File: config.mk
export PLATFORM = ihp-sg13g2
export DESIGN_NAME = cart_rom_arb
export DESIGN_NICKNAME = d
export VERILOG_FILES = /design/src/rtl/cart_rom_arb.sv
export SDC_FILE = /design/constraint.sdc
export NUM_CORES = 1
export LEC_CHECK = 0
export ABC_AREA = 1
export BUFFER_PORTS_ARGS = -buffer_cell sg13g2_buf_2
export CORE_ASPECT_RATIO = 0.7
export CORE_MARGIN = 25
export CORE_UTILIZATION = 50
export CTS_CLUSTER_DIAMETER = 80
export DETAILED_ROUTE_END_ITERATION = 8
export PLACE_DENSITY = 0.91
export SYNTH_ARGS = -nofsm -noshare
export SYNTH_HDL_FRONTEND = slang
export SYNTH_SLANG_ARGS = --single-unit
File: constraint.sdc
create_clock -name clk -period 1.5 [get_ports clk]
set_clock_uncertainty 0.2 [all_clocks]
set_input_delay 0.075 -clock clk [delete_from_list [all_inputs] [get_ports clk]]
set_output_delay 0.075 -clock clk [all_outputs]
set_load 0.01 [all_outputs]
File: src/rtl/cart_rom_arb.sv
// Purpose : shares one cartridge ROM port between the mapper's PRG and CHR read channels.
// Latency : grant one edge after a request is seen pending; channel ack one edge after memack (2 cycles minimum).
// Backpres: requests are levels held until ack; memreq is held until memack, and one req level yields one read.
//
// Ports:
//   clk, reset                 clock and asynchronous active-low reset
//   promaddr/promreq/promack   PRG read channel; promdata is held until the next promack
//   cromaddr/cromreq/cromack   CHR read channel; cromdata is held until the next cromack
//   memaddr/memreq/memack      memory port; memaddr[21] selects CHR (1) or PRG (0)
//   memrdata                   read data, valid only in the memack cycle
module cart_rom_arb #(
    parameter int MAXCHR = 2
) (
    input  logic        clk,
    input  logic        reset,
    input  logic [20:0] promaddr,
    input  logic        promreq,
    output logic        promack,
    output logic [7:0]  promdata,
    input  logic [20:0] cromaddr,
    input  logic        cromreq,
    output logic        cromack,
    output logic [7:0]  cromdata,
    output logic [21:0] memaddr,
    output logic        memreq,
    input  logic        memack,
    input  logic [7:0]  memrdata
);

    typedef enum logic [1:0] {
        IDLE  = 2'd0,
        BUSYP = 2'd1,
        BUSYC = 2'd2
    } state_t;

    state_t     state;
    logic       pdone;
    logic       cdone;
    logic [1:0] chrcnt;
    logic       ppend;
    logic       cpend;

    // A channel that has already been acked for its current req level is not
    // pending again until the mapper lowers req for at least one edge.
    assign ppend = promreq && !pdone;
    assign cpend = cromreq && !cdone;

    always_ff @(posedge clk or negedge reset) begin
        if (!reset) begin
            state    <= IDLE;
            pdone    <= 1'b0;
            cdone    <= 1'b0;
            chrcnt   <= 2'd0;
            memreq   <= 1'b0;
            memaddr  <= 22'd0;
            promack  <= 1'b0;
            cromack  <= 1'b0;
            promdata <= 8'd0;
            cromdata <= 8'd0;
        end else begin
            promack <= 1'b0;
            cromack <= 1'b0;
            if (!promreq) pdone <= 1'b0;
            if (!cromreq) cdone <= 1'b0;

            case (state)
                IDLE: begin
                    // CHR wins unless it has already taken MAXCHR grants in a
                    // row while PRG was waiting.
                    if (cpend && (!ppend || chrcnt < 2'(MAXCHR))) begin
                        state   <= BUSYC;
                        memreq  <= 1'b1;
                        memaddr <= {1'b1, cromaddr};
                        chrcnt  <= ppend ? chrcnt + 2'd1 : 2'd0;
                    end else if (ppend) begin
                        state   <= BUSYP;
                        memreq  <= 1'b1;
                        memaddr <= {1'b0, promaddr};
                        chrcnt  <= 2'd0;
                    end
                end
                BUSYP: begin
                    if (memack) begin
                        state    <= IDLE;
                        memreq   <= 1'b0;
                        promack  <= 1'b1;
                        promdata <= memrdata;
                        // A req dropped mid-read has nothing left to block.
                        if (promreq) pdone <= 1'b1;
                    end
                end
                BUSYC: begin
                    if (memack) begin
                        state    <= IDLE;
                        memreq   <= 1'b0;
                        cromack  <= 1'b1;
                        cromdata <= memrdata;
                        if (cromreq) cdone <= 1'b1;
                    end
                end
                default: begin
                    state  <= IDLE;
                    memreq <= 1'b0;
                end
            endcase
        end
    end

endmodule

== Word-level counts from Yosys, hierarchy flattened ==
Index checks and enable logic that the tools add are counted.
Operators by class
  $add $sub $neg: 1
  $lt $le $gt $ge: 1
  equal/unequal tests: 4
  mux-type cells: 24
  reduce and logical (&&, ||, !) cells: 14
Operator list (count)
  22-bit two-way mux: 2
  1-bit two-way mux: 14
  2-bit two-way mux: 6
  2-bit AND reduction: 4
  2-bit case mux with 2 select lines: 1
  1-bit logical AND: 3
  1-bit zero test: 3
  3-bit != test, second input constant: 1
  2-bit by 1-bit adder with 2-bit output, second input constant: 1
  2-bit by 1-bit == test with 1-bit output, second input constant: 1
  2-bit == test, second input constant: 1
  2-bit zero test: 1
  2-bit less-than comparator, second input constant: 1
  2-bit by 1-bit != test with 1-bit output, second input constant: 1
  1-bit case mux with 2 select lines: 1
  2-bit nonzero test: 1
  2-bit OR reduction: 1
  1-bit logical OR: 1
Storage, ports and cells
  bits in registers: 47
  input port bits: 55
  output and inout bits: 41
  logic and storage cells: 54

== Logic depth before layout (Yosys ltp) ==
  depth after elaboration: 7
  mapped depth: 8
  gate-level depth less buffers: 7

== Worst setup path before layout ==
No wires, ideal clock.
  path kind: register to register
  start point: register state[1]
  end point: register memaddr[0]
  setup time: 117 ps
  arrival time: 703 ps
  required time: 1183 ps
  path slack: 480 ps
  cell stages (with the launch flop): 6
  path buffers: 1
  clock period less this slack: 1020 ps
  cell sequence: dfrbpq_1 -> nand2b_2 -> a21oi_2 -> buf_8 -> nand3_1 -> nand2_1
Between the ends
  word-level cells in the longest chain between the ends: 2
RTL lines
  from (decl): line 36  | state_t state;
  from (signal assigned): line 50  | state <= IDLE;
  from (signal assigned): line 71  | state <= BUSYC;
  from (signal assigned): line 76  | state <= BUSYP;
  2-bit zero test: line 66  | case (state)
  2-bit AND reduction (no source line)
  to (signal assigned): line 73  | memaddr <= {1'b1, cromaddr};
  to (signal assigned): line 78  | memaddr <= {1'b0, promaddr};
  to (decl): line 24  | output logic [21:0] memaddr,
No other way between the ends.
A chain may end at the register's enable or synchronous reset.

== Worst setup path in the final report ==
  start point: input port promreq
  end point: register memaddr[4]
Between the ends
  word-level cells in the longest chain between the ends: 6
  elaborated cells between the ends (all ways): 7
  those cells by class: 1 x mux; 6 x reduce/logical
RTL lines
  from (decl): line 17  | input logic promreq,
  1-bit logical AND *: line 45  | assign ppend = promreq && !pdone;
  1-bit zero test: line 70  | if (cpend && (!ppend || chrcnt < 2'(MAXCHR))) begin
  1-bit logical OR: line 70
  1-bit logical AND: line 70
  2-bit nonzero test (no source line)
  2-bit AND reduction (no source line)
Every way passes the cells marked *; elsewhere a longest branch is shown, timed or not.

==> results.toml <==
[place]
dp_hpwl_um = 8230
port_buffers = 95
placed_area_um2 = 5120
pre_cts_ws_ns = 0.278
gp_congestion = 0.563

[global_route]
grt_antenna_before_repair = 0
grt_pass1_wl_um = 17800
grt_pass1_vias = 2528
grt_remaining_overflow = 0
track_usage_pct = 7.91
grt_max_degree = 9

[setup_path]
cpPeakStageDelay_ns = 0.35
arrival_ns = 1.33
cp-start-kind = "input port"
cp_common_cell = "buf_1"
slowest_stage = "dlygate4sd3_1"
cp.required_ns = 1.40
cp-end-kind = "flop"
path_cells = "dlygate4sd3_1 -> buf_2 -> nand3_1 -> buf_1 -> nand2_2 -> buf_1 -> buf_1 -> nand2_2 -> nand3_1 -> nand2_1"
cp_max_fo = 8
worst-setup-path-type = "in2reg"

[synth]
post-synth-top-count-cell = "nand2_1"
synth.distinct_cells = 21
ys_warn_count = 1
syn_area_per_cell_um2 = 14.8
synth_top_cell_area_share_pct = 53.6
yosys-top-cells-area = "dfrbpq_1, nand2_1, nand3_1"
ys_ff_latch = 47
netlist_area_um2 = 4300
synthCells = 291
yosys-top-cells-count = "nand2_1, inv_1, dfrbpq_1"
syn-num-nets = 346
yosysSeqAreaShare_pct = 53.6
synth_flop_cell = "dfrbpq_1"
yosys.area.top_type = "dfrbpq_1"

[final_layout]
syn2layout_area_growth_pct = 44.9
drive_gt1_share_pct = 25.9
final_util_pct = 75.0
nets = 527
stdcell_area_um2 = 6230
n_antenna_cell = 0

[timing]
rsz0062_at_grt = "no"
setup_slack_ns = 0.0740
whs_ns = 0.0981
fin_crit_sh_pct = 95.1
tightestPinTransition_ns = 0.224
fin_tns_setup_ns = 0
slew_headroom_pct = 91.1
setup_viol = 0
slew_viol_final = 0
clock.fmax_mhz = 701
finalCriticalPeriod_ns = 1.43
finalHoldViolCount = 0
drv_fanout = 0

[die]
num_tap_cells = 0
dieArea_um2 = 20500
die_x_um = 161
core_area_um2 = 8310
io_pins = 96
rows = 20
die_y_um = 128
start_util_pct = 51.7

[clock_network]
path_clk_slew_ns = 0.05
clockBufferDepth = 2
htree_levels = 3
cts_buffers = 9
clockRootBuffer = "buf_4"
clock_latency_ns = 0.23
cts_tree = "done"
clock_sinks = 47

[outcome]
status = "finished clean"

[power]
ir_worst_vdd_v = 0.00707
power_density_nw_per_um2 = 752
p_leak_nw = 187

[worst_hold_path]
hp-class = "reg2reg"

[routing]
routedWlPerCell_um = 25.3
drt_iter0_drc = 160
ant_nets = 0
avgViaCountPerCell = 5.33
routed_wl_um = 11900
drc = 0
dr.pass1.iters = 4
vias = 2511

[job]
drv_cap = 0
layer usage:
| layer | track usage, % | vias to the layer above | wire length [um] |
|---|---|---|---|
| Metal5 | 0 | - | 0 |
| Metal4 | 0.771 | 0 | 900 |
| Metal3 | 11.9 | 114 | 4990 |
| Metal2 | 20.1 | 1112 | 6050 |
| Metal1 | - | 1285 | - |
layout by cell type, fill, tap and decap left out:
cell type,count
nand2b_1,3
nand3_1,44
a21oi_2,1
buf_4,10
inv_1,58
o21ai_1,2
nor2_2,1
nor3_1,1
nor2_1,17
nand2_2,8
buf_2,96
nor2b_1,1
nor3_2,1
dfrbpq_1,47
nand2b_2,1
inv_2,2
nand3b_1,1
dlygate4sd3_1,56
buf_1,31
a21oi_1,21
inv_4,2
nand2_1,67
power breakdown:
part | switching (W) | internal [W] | total (W)
Sequential | 0.000201 | 0.00247 | 0.00267
Combinational | 0.000834 | 0.000697 | 0.00153
Clock | 0.000259 | 0.000222 | 0.000482
final cells by class:
cell class	instances	area (um2)
clock inverter	1	5.44
fill	334	2080
inverter	61	347
multi-input combinational	169	1420
timing repair buffer	184	2020
clock buffer	9	131
sequential	47	2300
through the flow:
step	power [W]	cells
final	0.00468	471
after global routing	0.00496	471
after CTS	0.00466	464
after detailed placement	0.00408	398
after global placement	0.00401	398
after floorplan	0.00348	291
worst paths after layout:
kind	startpoint	to	slack, ns	cells past startpoint
setup / recovery	promreq	memaddr[4]	0.07	10
hold / removal	memaddr[10]	memaddr[10]	0.1	2
setup reg to reg	chrcnt[1]	memaddr[4]	0.12	8
hold reg to reg	memaddr[10]	memaddr[10]	0.1	2
max in group asynchronous	reset	cromack	0.43	4
min in group asynchronous	reset	memaddr[17]	0.24	2
sequential cells by signal (all words and copies together) (netlist names):
register  count
memaddr      22
cromdata      8
promdata      8
chrcnt        2
state         2
cdone         1
cromack       1
memreq        1
pdone         1
promack       1
cell families after synthesis:
kind of cell    synth area share (%)
simple gates                    27.8
compound gates                  5.19
buf+inv                         13.4
flops                           53.6
timing repair:
item	CTS	global route
resized for setup	0	2
setup endpoints to repair	0	1
setup buffers	0	7
endpoints found under the hold margin	49	1
hold buffers	56	1
critical path, delay by kind of cell:
| family | cells | cell delay, ns |
|---|---|---|
| and+or+nand+nor | 5 | 0.40 |
| buffers and inverters | 5 | 0.84 |
(Power assumes the default switching activity.)
